**src/rtl/seg7_pkg.sv**
```systemverilog
// Shared definitions for the 7-segment scan controller and its decoder.
package seg7_pkg;

    // Segment patterns are ordered {a,b,c,d,e,f,g}, active-high.
    localparam logic [6:0] SEG_BLANK = 7'b0000000;
    localparam logic [6:0] SEG_DASH  = 7'b0000001;

    typedef enum logic {
        ST_BLANK = 1'b0,
        ST_SHOW  = 1'b1
    } state_t;

    // A nibble is a displayable decimal digit only when it is 0..9.
    function automatic logic bcd_valid(input logic [3:0] nibble);
        return (nibble <= 4'd9);
    endfunction

endpackage

```
**src/rtl/seg7_scan_ctrl_if.sv**
```systemverilog
// Bundle between the BCD-producing datapath and the scanned display pins.
interface seg7_scan_ctrl_if #(
    parameter int NDIG = 4
);
    logic                load;
    logic [4*NDIG-1:0]   value;
    logic                lz_blank;
    logic [NDIG-1:0]     an;
    logic [6:0]          seg;
    logic                frame_tick;
    logic                err;

    modport master (
        output load, value, lz_blank,
        input  an, seg, frame_tick, err
    );

    modport slave (
        input  load, value, lz_blank,
        output an, seg, frame_tick, err
    );
endinterface

```
**src/rtl/bcd7seg.sv**
```systemverilog
// Combinational BCD to 7-segment decoder, segments {a,b,c,d,e,f,g} active-high.
module bcd7seg
    import seg7_pkg::*;
(
    input  logic [3:0] bcd_i,
    output logic [6:0] seg_o
);

    // Plain lookup; codes above 9 show a dash so a bad digit is never mistaken for a number.
    always_comb begin
        seg_o = SEG_DASH;
        case (bcd_i)
            4'd0:    seg_o = 7'b1111110;
            4'd1:    seg_o = 7'b0110000;
            4'd2:    seg_o = 7'b1101101;
            4'd3:    seg_o = 7'b1111001;
            4'd4:    seg_o = 7'b0110011;
            4'd5:    seg_o = 7'b1011011;
            4'd6:    seg_o = 7'b1011111;
            4'd7:    seg_o = 7'b1110000;
            4'd8:    seg_o = 7'b1111111;
            4'd9:    seg_o = 7'b1111011;
            default: seg_o = SEG_DASH;
        endcase
    end

endmodule

```
**src/rtl/seg7_scan_ctrl.sv**
```systemverilog
// Scans a packed BCD word across NDIG common-anode digits through one shared decoder,
// with a blanking guard between digits and tear-free commits at frame boundaries.
module seg7_scan_ctrl
    import seg7_pkg::*;
#(
    parameter int NDIG      = 4,
    parameter int DIV       = 50000,
    parameter int BLANK_CYC = 2
) (
    input  logic             clk,
    input  logic             rst,
    seg7_scan_ctrl_if.slave  bus
);

    localparam int CNT_MAX = (DIV > BLANK_CYC) ? DIV : BLANK_CYC;
    localparam int CW      = $clog2(CNT_MAX + 1);
    localparam int IW      = $clog2(NDIG);
    localparam int VW      = 4 * NDIG;

    localparam logic [CW-1:0] SHOW_LAST  = CW'(DIV - 1);
    localparam logic [CW-1:0] BLANK_LAST = CW'(BLANK_CYC - 1);
    localparam logic [IW-1:0] IDX_LAST   = IW'(NDIG - 1);

    state_t            state_q;
    logic [CW-1:0]     cnt_q;
    logic [IW-1:0]     idx_q;
    logic [NDIG-1:0]   an_q;
    logic [6:0]        seg_q;
    logic              frameTick_q;
    logic              err_q;
    logic [VW-1:0]     active_q;
    logic [VW-1:0]     pending_q;
    logic              pendValid_q;

    logic [VW-1:0]     upperWord;
    logic [3:0]        nibble;
    logic              upperZero;
    logic [6:0]        decSeg;
    logic [6:0]        showSeg;
    logic [NDIG-1:0]   anOneHot;
    logic              wrapEdge;
    logic [VW-1:0]     active_d;
    logic              err_d;

    // The current digit and everything above it, so leading-zero detection is one compare.
    always_comb begin
        upperWord = active_q >> {idx_q, 2'b00};
        nibble    = upperWord[3:0];
        upperZero = (upperWord == '0);
        anOneHot  = {{(NDIG-1){1'b0}}, 1'b1} << idx_q;
    end

    bcd7seg uDecoder (
        .bcd_i (nibble),
        .seg_o (decSeg)
    );

    // Pattern for the digit about to be lit: invalid digits dash, leading zeros go dark.
    always_comb begin
        showSeg = decSeg;
        if (!bcd_valid(nibble)) begin
            showSeg = SEG_DASH;
        end else if (bus.lz_blank && (idx_q != '0) && upperZero) begin
            showSeg = SEG_BLANK;
        end
    end

    // The last SHOW cycle of the last digit is the only place a new word may take effect.
    always_comb begin
        wrapEdge = (state_q == ST_SHOW) && (cnt_q == SHOW_LAST) && (idx_q == IDX_LAST);
        active_d = active_q;
        if (wrapEdge) begin
            if (bus.load) begin
                active_d = bus.value;
            end else if (pendValid_q) begin
                active_d = pending_q;
            end
        end
    end

    // Error flag reflects the word that will be on display after the commit.
    always_comb begin
        err_d = 1'b0;
        for (int i = 0; i < NDIG; i++) begin
            if (!bcd_valid(active_d[4*i +: 4])) begin
                err_d = 1'b1;
            end
        end
    end

    // Scan FSM: alternate a dark guard and a lit dwell per digit, outputs registered with state.
    always_ff @(posedge clk or posedge rst) begin
        if (rst) begin
            state_q     <= ST_BLANK;
            cnt_q       <= '0;
            idx_q       <= '0;
            an_q        <= '0;
            seg_q       <= SEG_BLANK;
            frameTick_q <= 1'b0;
        end else begin
            frameTick_q <= 1'b0;
            case (state_q)
                ST_BLANK: begin
                    if (cnt_q == BLANK_LAST) begin
                        state_q <= ST_SHOW;
                        cnt_q   <= '0;
                        an_q    <= anOneHot;
                        seg_q   <= showSeg;
                    end else begin
                        cnt_q <= cnt_q + 1'b1;
                    end
                end
                ST_SHOW: begin
                    if (cnt_q == SHOW_LAST) begin
                        state_q     <= ST_BLANK;
                        cnt_q       <= '0;
                        an_q        <= '0;
                        seg_q       <= SEG_BLANK;
                        idx_q       <= (idx_q == IDX_LAST) ? '0 : idx_q + 1'b1;
                        frameTick_q <= (idx_q == IDX_LAST);
                    end else begin
                        cnt_q <= cnt_q + 1'b1;
                    end
                end
            endcase
        end
    end

    // Pending/active double buffer: loads park in pending, the frame wrap moves them to active.
    always_ff @(posedge clk or posedge rst) begin
        if (rst) begin
            active_q    <= '0;
            pending_q   <= '0;
            pendValid_q <= 1'b0;
            err_q       <= 1'b0;
        end else begin
            if (bus.load) begin
                pending_q <= bus.value;
            end
            if (wrapEdge) begin
                active_q    <= active_d;
                err_q       <= err_d;
                pendValid_q <= 1'b0;
            end else if (bus.load) begin
                pendValid_q <= 1'b1;
            end
        end
    end

    assign bus.an         = an_q;
    assign bus.seg        = seg_q;
    assign bus.frame_tick = frameTick_q;
    assign bus.err        = err_q;

endmodule

```
**src/flat_wrapper.sv**
```systemverilog
// flat-port wrapper written by rule: the top's interface ports become plain ports
module seg7_scan_ctrl_flat import seg7_pkg::*;
#(
    parameter int NDIG      = 4,
    parameter int DIV       = 50000,
    parameter int BLANK_CYC = 2
)
  (clk, rst, bus_load, bus_value, bus_lz_blank, bus_an, bus_seg, bus_frame_tick, bus_err);
  seg7_scan_ctrl_if #(.NDIG(NDIG)) bus_i ();
  input  logic clk;
  input  logic rst;
  input wire logic [$bits(bus_i.load)-1:0] bus_load;
  input wire logic [$bits(bus_i.value)-1:0] bus_value;
  input wire logic [$bits(bus_i.lz_blank)-1:0] bus_lz_blank;
  output wire logic [$bits(bus_i.an)-1:0] bus_an;
  output wire logic [$bits(bus_i.seg)-1:0] bus_seg;
  output wire logic [$bits(bus_i.frame_tick)-1:0] bus_frame_tick;
  output wire logic [$bits(bus_i.err)-1:0] bus_err;
  assign bus_i.load = bus_load;
  assign bus_i.value = bus_value;
  assign bus_i.lz_blank = bus_lz_blank;
  assign bus_an = bus_i.an;
  assign bus_seg = bus_i.seg;
  assign bus_frame_tick = bus_i.frame_tick;
  assign bus_err = bus_i.err;
  seg7_scan_ctrl #(.NDIG(NDIG), .DIV(DIV), .BLANK_CYC(BLANK_CYC)) u_core (.clk(clk), .rst(rst), .bus(bus_i));
endmodule
```
**config.mk**
```make
export PLATFORM = ihp-sg13g2
export DESIGN_NAME = seg7_scan_ctrl_flat
export DESIGN_NICKNAME = d
export VERILOG_FILES = /design/src/rtl/seg7_pkg.sv /design/src/rtl/seg7_scan_ctrl_if.sv /design/src/rtl/bcd7seg.sv /design/src/rtl/seg7_scan_ctrl.sv /design/src/flat_wrapper.sv
export SDC_FILE = /design/constraint.sdc
export NUM_CORES = 1
export LEC_CHECK = 0
export ABC_AREA = 1
export BUFFER_PORTS_ARGS = -buffer_cell sg13g2_buf_2
export CAP_MARGIN = 20
export CORE_MARGIN = 24
export CORE_UTILIZATION = 28
export CTS_BUF_LIST = sg13g2_buf_2
export DETAILED_ROUTE_END_ITERATION = 10
export PLACE_DENSITY_LB_ADDON = 0.08
export SLEW_MARGIN = 20
export SYNTH_ARGS = -nofsm -noshare
export SYNTH_HDL_FRONTEND = slang
export SYNTH_SLANG_ARGS = --single-unit
```
**constraint.sdc**
```tcl
create_clock -name clk -period 1.9 [get_ports clk]
set_clock_uncertainty 0.15 [all_clocks]
set_input_delay 0.38 -clock clk [delete_from_list [all_inputs] [get_ports clk]]
set_output_delay 0.38 -clock clk [all_outputs]
set_load 0.05 [all_outputs]
```
# --- After elaboration in Yosys (flattened, before gate mapping) ---
# Memory sizes are Yosys's and may differ from the RTL's.
# Cells that the tools add are included.
op_classes:
  n_shift: 2
  n_eq_ne: 5
  n_bitwise: 1
  n_lt_le_gt_ge: 5
  n_addsub: 2
  n_mux: 26
  n_reduce_logical: 9
ops:
  columns: ["operator", "count"]
  rows:
  - ["16-bit two-way mux", 5]
  - ["16-bit case mux with 2 select lines", 1]
  - ["7-bit two-way mux", 4]
  - ["4-bit <= comparator (second input constant)", 5]
  - ["16-bit by 1-bit adder with 16-bit output (second input constant)", 1]
  - ["16-bit by 1-bit equality test with 1-bit output (second input constant)", 1]
  - ["16-bit equality test (second input constant)", 1]
  - ["16-bit zero test", 1]
  - ["16-bit by 4-bit >> shifter with 16-bit output", 1]
  - ["7-bit case mux with 2 select lines", 1]
  - ["1-bit two-way mux", 10]
  - ["4-bit two-way mux", 2]
  - ["4-bit case mux with 2 select lines", 1]
  - ["1-bit logical AND", 4]
  - ["2-bit AND reduction", 2]
  - ["2-bit nonzero test", 2]
  - ["1-bit by 2-bit << shifter with 4-bit output (first input constant)", 1]
  - ["2-bit by 1-bit adder with 2-bit output (second input constant)", 1]
  - ["2-bit equality test (second input constant)", 1]
  - ["2-bit two-way mux", 1]
  - ["2-bit by 1-bit != test with 1-bit output (second input constant)", 1]
  - ["2-bit != test (second input constant)", 1]
  - ["1-bit case mux with 2 select lines", 1]
  - ["1-bit NOT", 1]
totals:
  elab_cells: 61
  input_bits: 20
  ff_bits: 65
  rom_bits: 112
  mem_count: 1
memory_table:
  columns: ["name", "depth", "width", "read_ports", "rd_clocked_by_memory_dff", "write_ports", "line", "text"]
  rows:
  - ["(no name shown)", 16, 7, 1, 0, 0, "bcd7seg.sv:12", "case (bcd_i)"]

# --- Longest topological paths before layout ---
# Gate-level depths: netlist of the first run.
depth:
  word_depth: 9
  ltp_mapped: 15
  depth_no_buf: 13

# --- Modules after synthesis ---
# From an unflattened synthesis of the first run, not the netlist that was laid out.
hier_totals:
  cells_unflattened: 386
  area_unflattened_um2: 5820.5
by_module_without_submodules:
  columns: ["mod", "cells_each", "n_inst", "seq_area_each_um2", "area_per_inst_um2"]
  rows:
  - ["seg7_scan_ctrl", 361, 1, 3184.3, 5586.5]
  - ["bcd7seg", 25, 1, 0.0, 234.1]

# --- Worst setup path after synthesis of the first run ---
# OpenSTA, ideal clock, no wires.
synth_path:
  path_kind: "in2reg"
  start: "in bus_load"
  end: "reg u_core.err_q (netlist: u_core.bus.err)"
  path_slack_ps: 248
  path_buffers: 4
  arrival_ps: 1384
  path_stages: 13
  path_cell_list: "buf_1 inv_1 nand2b_1 buf_1 nand3_1 buf_1 buf_2 nor2_1 a21oi_1 nand2_1 nand3_1 nor2b_1 nor2b_1"
synth_via:
  elab_chain_len: 7
  word_cells_on_any_way: 10
synth_lines:
  columns: ["item", "line", "text"]
  rows:
  - ["start, declared", "flat_wrapper.sv:12", "input wire logic [$bits(bus_i.load)-1:0] bus_load;"]
  - ["16-bit two-way mux (*)", "seg7_scan_ctrl.sv:73", "if (bus.load) begin"]
  - ["16-bit two-way mux (*)", "seg7_scan_ctrl.sv:72", "if (wrapEdge) begin"]
  - ["4-bit <= comparator", "seg7_pkg.sv:15", "return (nibble <= 4'd9);"]
  - ["1-bit two-way mux (3 in a row)", "seg7_scan_ctrl.sv:85", "if (!bcd_valid(active_d[4*i +: 4])) begin"]
  - ["1-bit two-way mux (*)", "seg7_scan_ctrl.sv:85", null]
  - ["end signal, assigned", "seg7_scan_ctrl.sv:142", "err_q <= err_d;"]
  - ["end, declared", "seg7_scan_ctrl.sv:30", "logic err_q;"]
# Every way passes the cells marked *; elsewhere a longest branch is shown, timed or not.
# A chain may end at the register's enable or synchronous reset.

# --- Worst setup path after layout of the first run ---
layout_path:
  start: "reg u_core.cnt_q[0]"
  end: "reg u_core.err_q (netlist: u_core.bus.err)"
layout_via:
  elab_chain_len: 9
  word_cells_on_any_way: 12
layout_lines:
  columns: ["item", "line", "text"]
  rows:
  - ["start, declared", "seg7_scan_ctrl.sv:25", "logic [CW-1:0] cnt_q;"]
  - ["start signal, assigned", "seg7_scan_ctrl.sv:110", "cnt_q <= cnt_q + 1'b1;"]
  - ["start signal, assigned", "seg7_scan_ctrl.sv:122", "cnt_q <= cnt_q + 1'b1;"]
  - ["16-bit equality test (*)", "seg7_scan_ctrl.sv:70", "wrapEdge = (state_q == ST_SHOW) && (cnt_q == SHOW_LAST) && (idx_q == IDX_LAST);"]
  - ["1-bit logical AND (*) (2 in a row)", "seg7_scan_ctrl.sv:70", null]
  - ["16-bit two-way mux", "seg7_scan_ctrl.sv:72", null]
  - ["4-bit <= comparator", "seg7_pkg.sv:15", null]
  - ["1-bit two-way mux (4 in a row)", "seg7_scan_ctrl.sv:85", null]
# Marks and branches as above.

==> results.toml, run 1 <==
[status]
outcome = "complete, but fails checks"
violations = "fanout limit"

[final_layout]
area_growth_syn_to_layout_pct = 13.43
num-nets-final = 464
multi_input_area_um2 = 2009
diodes = 0
layout-drive-gt1-share_pct = 15.54
fillCellCount = 1315
final_util_pct = 33.17
seqCellArea_um2 = 3184

[power_and_ir_drop]
max-vdd-ir-drop_uv = 3432
p_per_area_nw_per_um2 = 383.0
power.leakage_nw = 817.5

[synthesis]
synth_comb_area_leader = "simple AND/OR/NAND/NOR gates"
synthSimpleGateAreaFrac_pct = 23.63
syn_nets = 385
avgSynthCellArea_um2 = 15.44
muxShareOfSynthArea_pct = 0.9659
yosysWarnings = 1
synth_xor_area_share_pct = 1.803
synth_compound_area_share_pct = 9.239
syn_area_um2 = 5636
synth-seq-cells = 65
ys_seq_area_share_pct = 56.50
yosys.cell_types.count = 27
netlist_instances = 365

[worst_setup_path]
worst-r2r-cell-count = 13
cp_slowest_stage_delay_ps = 230
crit_buf_inv = 2
rrSetupSlack_ps = 140
path_delay_family = "simple AND/OR/NAND/NOR gates"
arrival_ps = 1820
cp.required_ps = 1970
reg2reg_to = "u_core.bus.err"
cpMostUsedCell = "nand2_1"
cp-end-kind = "register"
critical_path.max_fanout = 8
path_class = "register to register"
crit_chain = "nand2_2, nor3_2, nand2_1, nor3_2, buf_2, buf_2, nand4_1, nand2_1, nand2_1, nand2_1, nand3_1, nor2b_1, nor2b_1"
start_kind = "register"
timing.rr.start = "u_core.cnt_q[0]"
crit_slowest_cell = "dfrbpq_1"

[global_route]
grt_overflow_total = 0
grt_use_total_pct = 4.262
antenna_found_initial = 0
first_global_vias = 2786
grt_max_degree = 17
grt_first_pass_wirelength_um = 17360

[timing]
max_slew_margin_pct = 90.22
fmax_mhz = 569.1
rsz0062_at_grt = "yes"
worst_pin_slew_ps = 245.3
period_needed_ps = 1757
drv_slew = 0
fin_hold_ws_ps = 114.8
finalSetupViolCount = 0
fanout_violations = 1
hold_viol_final = 0
period_share_pct = 92.48

[detailed_routing]
routedWlPerCell_um = 23.69
dr_total_vias = 2486
wirelength_um = 10830
first_pass_iters = 4
vias_per_cell = 5.440
detail-route-antenna-nets = 0
drc = 0
initialDrtViolationCount = 94

[clock_network]
clkSinkCount = 65
cts_tree = "built"
htreeDepth = 4
cts_made_buffers = 17
holdBufCountCts = 0
cts-root-buf = "buf_2"
clk-insertion-delay-late_ps = 330
clkTransAtPathRegs_ps = 60
clock_tree.buffer_depth = 2

[placed_design]
gp_congestion = 0.4837
dp_hpwl_um = 8557
portBuffers = 32

[worst_hold_path]
hold_path.class = "primary input to register"
whs_endpoint = "u_core.pending_q[7]"
hold_depth = 2
hp-start = "bus_value[7]"

[die]
die_x_um = 189.9
ioPinCount = 33
tap_cells = 0
core_um2 = 19270
rows = 36
dieArea_um2 = 36050
chipHeight_um = 189.9
initial_core_util_pct = 29.25

[job]
max-cap-violations = 0
[power by group]
part / internal (mW) / switching (mW)
Clock: 0.198 / 0.353
Sequential: 1.82 / 0.00489
Combinational: 0.0276 / 0.0462
[cells in the mapped netlist, drive strengths merged]
master	n	area share (%)
a221oi	2	0.52
nor2b	9	1.6
dfrbpq	65	57
mux2	3	0.97
a22oi	2	0.39
a21o	2	0.45
xor2	3	0.77
buf	10	1.4
nor4	4	0.97
xnor2	4	1.0
nand4	8	1.5
a21oi	26	4.2
o21ai	23	3.7
nor3	17	3.1
nand2	71	9.3
or4	1	0.26
inv	67	6.5
nor2	30	3.9
nand2b	8	1.3
nand3	10	1.6
[placed cells by master, fill, tap and decap left out, types with 4 or more instances in the layout]
master	instances
a21oi_1	26
buf_1	27
buf_2	58
dfrbpq_1	65
inv_1	81
nand2_1	68
nand2b_1	8
nand3_1	10
nand4_1	8
nor2_1	29
nor2b_1	7
nor3_1	14
o21ai_1	23
xnor2_1	4
[state kept, by name, summed over array words and instances (netlist names)]
| register | cells |
|---|---|
| u_core.bus.an | 4 |
| u_core.idx_q | 2 |
| u_core.bus.frame_tick | 1 |
| u_core.pending_q | 16 |
| u_core.bus.seg | 7 |
| u_core.active_q | 16 |
| u_core.pendValid_q | 1 |
| u_core.bus.err | 1 |
| u_core.cnt_q | 16 |
| u_core.state_q | 1 |
[layout make-up]
cell class / count / area share (%)
Sequential cell: 65 / 49.82
Multi-Input combinational cell: 223 / 31.42
Timing Repair Buffer: 70 / 9.339
Inverter: 67 / 5.734
Clock buffer: 17 / 2.413
Clock inverter: 15 / 1.277
[worst max-delay path by stage]
stage	startpoint	endpoint	slack, ps	cells past startpoint
2_1_floorplan	rst	u_core.active_q[0]	20	1
3_3_place_gp	u_core.cnt_q[0]	u_core.bus.err	110	13
3_5_place_dp	u_core.cnt_q[0]	u_core.bus.err	40	13
4_1_cts	u_core.cnt_q[0]	u_core.bus.err	20	13
5_1_grt	u_core.cnt_q[0]	u_core.bus.err	-40	13
6_report	u_core.cnt_q[0]	u_core.bus.err	140	13
[metrics by stage]
step                area, µm²  TNS (ps)  setup WS (ps)  power [mW]  cells
finish                   6392         0          142.8       2.448    457
CTS                      6325         0          22.49       2.469    449
global route             6392    -44.36         -40.05       2.537    457
detailed placement       6089         0          37.17       1.931    417
floorplan                5636         0          24.54       1.896    365
global placement         6089         0          114.6       1.930    417
[per-layer routing]
layer	part of all wire [%]	global-route usage (%)	wire length (µm)
Metal3	48	7.379	5185
Metal2	52	9.918	5620
Metal4	0.19	0	21
Metal5	0	0	0
[logic make-up (layout without fill, tap and decap cells)]
kind of cell / after synthesis / after routing
multiplexers: 3 / 3
buffers and inverters: 77 / 169
AND/OR/NAND/NOR: 158 / 158
AO/OA/AOI/OAI: 55 / 55
flip-flops: 65 / 65
XOR/XNOR: 7 / 7
[what timing repair did]
item | in CTS | in global routing
setup endpoints to repair | 0 | 8
gates resized for setup | 0 | 1
hold endpoints to repair | 0 | 0
setup buffers | 0 | 8
(Power assumes the default switching activity.)
==> run 2, diff against run 1 <==
Settings changed: ABC_AREA 1 to not set, CAP_MARGIN 20 to not set.
==> results.toml, run 2 <==
[status]
outcome = "complete, but fails checks"
violations = "fanout limit"

[final_layout]
layout-drive-gt1-share_pct = 17.18
final_common_cell = "dfrbpq_1"
final_cells = 355
reg_top3 = "u_core.active_q: 16 flops, u_core.cnt_q: 16 flops, u_core.pending_q: 16 flops"
area_growth_syn_to_layout_pct = 12.32
diodes = 0
layout_common_cells = "65 x dfrbpq_1, 54 x buf_2, 27 x mux2_1, 25 x inv_1, 25 x buf_1"
num-nets-final = 362

[synthesis]
yosysWarnings = 1
netlist_instances = 269
yosys.cell_types.count = 32
synth_top_cell_by_area = "dfrbpq_1"
yosys.cell_count.top_type = "dfrbpq_1"
avgSynthCellArea_um2 = 20.65
syn_area_um2 = 5554
synth_top_area_share_pct = 57.34
syn_nets = 289
synth_common_cells = "65 x dfrbpq_1, 27 x mux2_1, 22 x nand2_1"
synth_area_leaders = "dfrbpq_1 57%, mux2_1 8.8%, o21ai_1 3.1%"
synth-seq-cells = 65
ys_seq_area_share_pct = 57.34
synth_flop_cell = "dfrbpq_1"

[worst_setup_path]
path_class = "register to register"
timing.rr.start = "u_core.idx_q[0]"
critical_path.max_fanout = 7
cp-end-kind = "register"
rrSetupSlack_ps = 260
start_kind = "register"
cp.required_ps = 1960
crit_buf_inv = 2
cp_slowest_stage_delay_ps = 290
reg2reg_to = "u_core.bus.err"
worst-r2r-cell-count = 8
path_delay_family = "simple AND/OR/NAND/NOR gates"
crit_slowest_cell = "dfrbpq_1"
arrival_ps = 1700
crit_chain = "buf_1, nand2_1, nor2_1, nand4_1, buf_2, a21oi_1, a221oi_1, a21o_1"

[power_and_ir_drop]
p_int_mw = 2.067
switching_share_pct = 16.22
switchingPower_mw = 0.4003
p_clk_share_pct = 22.0
p_per_area_nw_per_um2 = 395.7
max-vdd-ir-drop_uv = 5564
seqPwrFrac_pct = 74.3
pwr-share-comb_pct = 3.7
power.leakage_nw = 826.5

[timing]
drv_slew = 0
fin_ws_ps = 259.5
period_needed_ps = 1641
fmax_mhz = 609.6
rsz0062_at_grt = "no"
finalSetupViolCount = 0
period_share_pct = 86.34
max_slew_margin_pct = 90.17
tns_ps = 0
fanout_violations = 1
hold_viol_final = 0
worst_pin_slew_ps = 246.5

[worst_hold_path]
whs_endpoint = "u_core.pending_q[15]"
hold_path.class = "primary input to register"
hold_depth = 2
hp-start = "bus_value[15]"

[detailed_routing]
initialDrtViolationCount = 64
detail-route-antenna-nets = 0
drc = 0
vias_per_cell = 6.096
wirelength_um = 10120
first_pass_iters = 4
dr_total_vias = 2164
routedWlPerCell_um = 28.51

[clock_network]
cts_tree = "built"
cts_made_buffers = 17
clock_tree.buffer_depth = 2
clk-insertion-delay-late_ps = 330
cts-root-buf = "buf_2"
post-cts-setup-buffers = 0
holdBufCountCts = 0
htreeDepth = 4
clkTransAtPathRegs_ps = 70
cts_resized = 0
clkSinkCount = 65

[global_route]
antenna_found_initial = 0
grt_first_pass_wirelength_um = 15920
grt_overflow_total = 0
first_global_vias = 2420
grt_max_degree = 17
grt_use_total_pct = 3.998

[die]
initial_core_util_pct = 29.02
ioPinCount = 33
rows = 36
dieArea_um2 = 35660
chipHeight_um = 188.8
core_um2 = 19140
die_x_um = 188.8
tap_cells = 0

[placed_design]
post-place-cells = 323
gp_congestion = 0.4755
portBuffers = 32
dp_slack_ps = 261.8
dp_hpwl_um = 7724

[job]
max-cap-violations = 0
[run 2: changes by cell type after synthesis, moves of 4 or more]
cell      change
inv_1        -56
and2_1        +4
o21ai_1       -4
mux4_1        +4
nand2b_1      -5
xnor2_1       +7
a21oi_1      -17
nor2_1       -11
nand2_1      -46
mux2_1       +24
xor2_1        +4
[run 2: power by group through the flow]
stage,logic (mW),clock network (mW),registers [mW]
6_report,0.0904,0.544,1.83
2_1_floorplan,0.0536,0,1.86
4_1_cts,0.0935,0.562,1.83
3_3_place_gp,0.0940,0,1.86
5_1_grt,0.102,0.617,1.83
3_5_place_dp,0.0926,0,1.86
[run 2: how the worst max path moves through the flow]
stage / start / end / slack, ps / depth (start not counted)
after floorplan: rst / u_core.active_q[0] / 20 / 1
after global placement: bus_load / u_core.bus.err / 230 / 7
after detailed placement: bus_load / u_core.bus.err / 260 / 8
after CTS: u_core.cnt_q[0] / u_core.bus.err / 270 / 7
after global routing: u_core.cnt_q[0] / u_core.cnt_q[15] / 160 / 7
final: u_core.idx_q[0] / u_core.bus.err / 260 / 8
[run 2: kinds of logic (layout without fill, tap and decap cells)]
group	after synthesis	count (layout)	synth area share (%)
and+or+nand+nor	93	93	15.32
DFF	65	65	57.34
AOI/OAI and AO/OA	39	39	7.087
muxes	34	34	12.64
buffers and inverters	20	106	2.908
xor gates and xnor gates	18	18	4.704
[run 2: layout make-up]
| class | instances | area, µm² |
|---|---|---|
| Clock buffer | 17 | 154.2 |
| Clock inverter | 15 | 81.65 |
| Fill cell | 1278 | 12900 |
| Inverter | 10 | 54.43 |
| Multi-Input combinational cell | 184 | 2208 |
| Sequential cell | 65 | 3184 |
| Timing Repair Buffer | 64 | 555.2 |
[run 2: metrics by stage]
stage	cell area (µm²)	hold slack [ps]	util, %	total power, mW
6_report	6238	101.1	32.59	2.468
5_1_grt	6238	51.91	32.59	2.550
4_1_cts	6238	79.47	32.59	2.488
3_5_place_dp	6002	128.5	31.36	1.957
3_3_place_gp	6002	128.8	31.36	1.958
2_1_floorplan	5554	118.8	-	1.919
[run 2: routing by layer]
layer / vias up / GRT usage (%) / wire length (µm)
Metal2: 995 / 9.414 / 5308
Metal4: 0 / 0 / 16
Metal3: 8 / 6.838 / 4795
Metal5: - / 0 / 0
Metal1: 1161 / - / -
==> run 3, diff against run 2 <==
Settings changed: SYNTH_HIERARCHICAL set to 1.
==> results.toml, run 3 <==
[timing]
worst_pin_slew_ps = 461.5
drv_slew = 0
hold_viol_final = 0
period_needed_ps = 1625
period_share_pct = 85.52
tns_ps = 0
finalSetupViolCount = 0
fanout_violations = 1
rsz0062_at_grt = "no"
fmax_mhz = 615.4
max_slew_margin_pct = 81.59

[clock_network]
cts-root-buf = "buf_2"
clkTransAtPathRegs_ps = 70
cts_resized = 0
cts_tree = "built"
htreeDepth = 4
holdBufCountCts = 0
clk-insertion-delay-late_ps = 350
cts_made_buffers = 17
post-cts-setup-buffers = 0
clock_tree.buffer_depth = 2
clkSinkCount = 65

[power_and_ir_drop]
pwr-share-comb_pct = 8.5
totalPowerFinal_mw = 2.683
seqPwrFrac_pct = 71.2
p_per_area_nw_per_um2 = 376.4
switching_share_pct = 19.06
max-vdd-ir-drop_uv = 1758
p_clk_share_pct = 20.3
switchingPower_mw = 0.5115
power.leakage_nw = 961.6
p_int_mw = 2.171

[die]
die_x_um = 199.5
dieArea_um2 = 39800
chipHeight_um = 199.5
tap_cells = 0
ioPinCount = 33
initial_core_util_pct = 28.83
core_um2 = 22290
rows = 39

[global_route]
grt_max_degree = 17
grt_overflow_total = 0
first_global_vias = 3156
grt_use_total_pct = 4.809
grt_first_pass_wirelength_um = 20940
antenna_found_initial = 0

[detailed_routing]
initialDrtViolationCount = 130
wirelength_metal2_um = 6870
wl_metal3_um = 6410
routedWlPerCell_um = 28.17
vias_per_cell = 6.229
detail-route-antenna-nets = 0
wirelength_um = 13440
dr_total_vias = 2971
drc = 0
route.metal4.wl_um = 151
first_pass_iters = 4

[synthesis]
syn_area_um2 = 6427
yosysWarnings = 5
yosys.cell_types.count = 35
netlist_instances = 385
synth_area_leaders = "dfrbpq_1 50%, o21ai_1 6.2%, nor2_1 4.7%"
yosys.cell_count.top_type = "dfrbpq_1"
synth_flop_cell = "dfrbpq_1"
syn_nets = 405
ys_seq_area_share_pct = 49.55
synth_top_area_share_pct = 49.55
synth_common_cells = "65 x dfrbpq_1, 44 x o21ai_1, 42 x nor2_1"
avgSynthCellArea_um2 = 16.69
synth_top_cell_by_area = "dfrbpq_1"
synth-seq-cells = 65

[final_layout]
final_common_cell = "dfrbpq_1"
multi_input_area_um2 = 2921
diodes = 0
layout_common_cells = "65 x dfrbpq_1, 55 x buf_2, 44 x o21ai_1, 42 x nor2_1, 40 x inv_1"
layout-drive-gt1-share_pct = 12.79
num-nets-final = 484
seqCellArea_um2 = 3184
area_growth_syn_to_layout_pct = 10.93
fillCellCount = 1535
reg_top3 = "u_core/active_q: 16 flops, u_core/cnt_q: 16 flops, u_core/pending_q: 16 flops"

[worst_setup_path]
cp.required_ps = 1960
arrival_ps = 1690
cp-end-kind = "register"
crit_slowest_cell = "nor4_2"
crit_chain = "or4_1, or2_1, nor4_2, buf_1, nor2_1, nor3_1"
cp_slowest_stage_delay_ps = 410
start_kind = "register"
path_class = "register to register"
critical_path.max_fanout = 8

[worst_hold_path]
hold_path.class = "primary input to register"

[placed_design]
dp_hpwl_um = 10340
portBuffers = 32
gp_congestion = 0.5039

[status]
violations = "fanout limit"
outcome = "complete, but fails checks"

[job]
max-cap-violations = 0
-- run 3: final cells by class --
| class | instances | share of cell area, % |
|---|---|---|
| repair buffers | 78 | 9.137 |
| clock inverters | 15 | 1.145 |
| multi-input cells | 277 | 40.98 |
| flip-flops and latches | 65 | 44.67 |
| clock buffers | 17 | 2.163 |
| inverters | 25 | 1.909 |
-- run 3: power groups by stage --
stage               combinational, mW  sequential, mW  clock, mW
global placement                0.233            1.94          0
detailed placement              0.233            1.94          0
global route                    0.254            1.91      0.636
CTS                             0.233            1.91      0.574
finish                          0.229            1.91      0.544
floorplan                       0.127            1.96          0
-- run 3: per-stage QoR --
stage          cell area, µm²  hold slack (ps)  worst slack, ps  std cells  util, %
6_report                 7129            70.23            275.1        477    31.98
5_1_grt                  7129            7.132            93.82        477    31.98
4_1_cts                  7129            46.09            230.1        477    31.98
3_5_place_dp             6893            130.5            257.2        445    30.92
3_3_place_gp             6893            124.0            262.9        445    30.92
2_1_floorplan            6427            117.7            24.54        385        -
-- run 3: metal layers --
metal	global-route usage, %	vias to the layer above	share of wire [%]
Metal5	0	-	0.022
Metal4	0	2	1.1
Metal3	8.310	26	48
Metal2	11.20	1380	51
Metal1	-	1563	-
-- run 3: critical path, delay by kind of cell (launching register included) --
family	cells	cell delay, ps
buffers and inverters	1	190
DFF	1	210
and+or+nand+nor	5	940
-- run 3: logic make-up after synthesis --
kind of cell	count (synthesis)	synth area share, %
xor+xnor	17	3.840
simple gates	174	25.02
flops	65	49.55
compound gates	69	10.55
mux	17	6.042
buf+inv	43	4.997
-- run 3: path summary, 6_finish.rpt --
| check | cells after the start | from | endpoint | slack (ps) |
|---|---|---|---|---|
| setup / recovery | 6 | u_core/cnt_q[13] | u_core/active_q[9] | 280 |
| hold / removal | 3 | bus_value[7] | u_core/pending_q[7] | 70 |
| setup reg to reg | 6 | u_core/cnt_q[13] | u_core/active_q[9] | 280 |
| hold reg to reg | 2 | u_core/bus.an[3] | u_core/bus.an[3] | 140 |
| max in group asynchronous | 4 | rst | u_core/active_q[10] | 960 |
| min in group asynchronous | 3 | rst | u_core/active_q[5] | 340 |
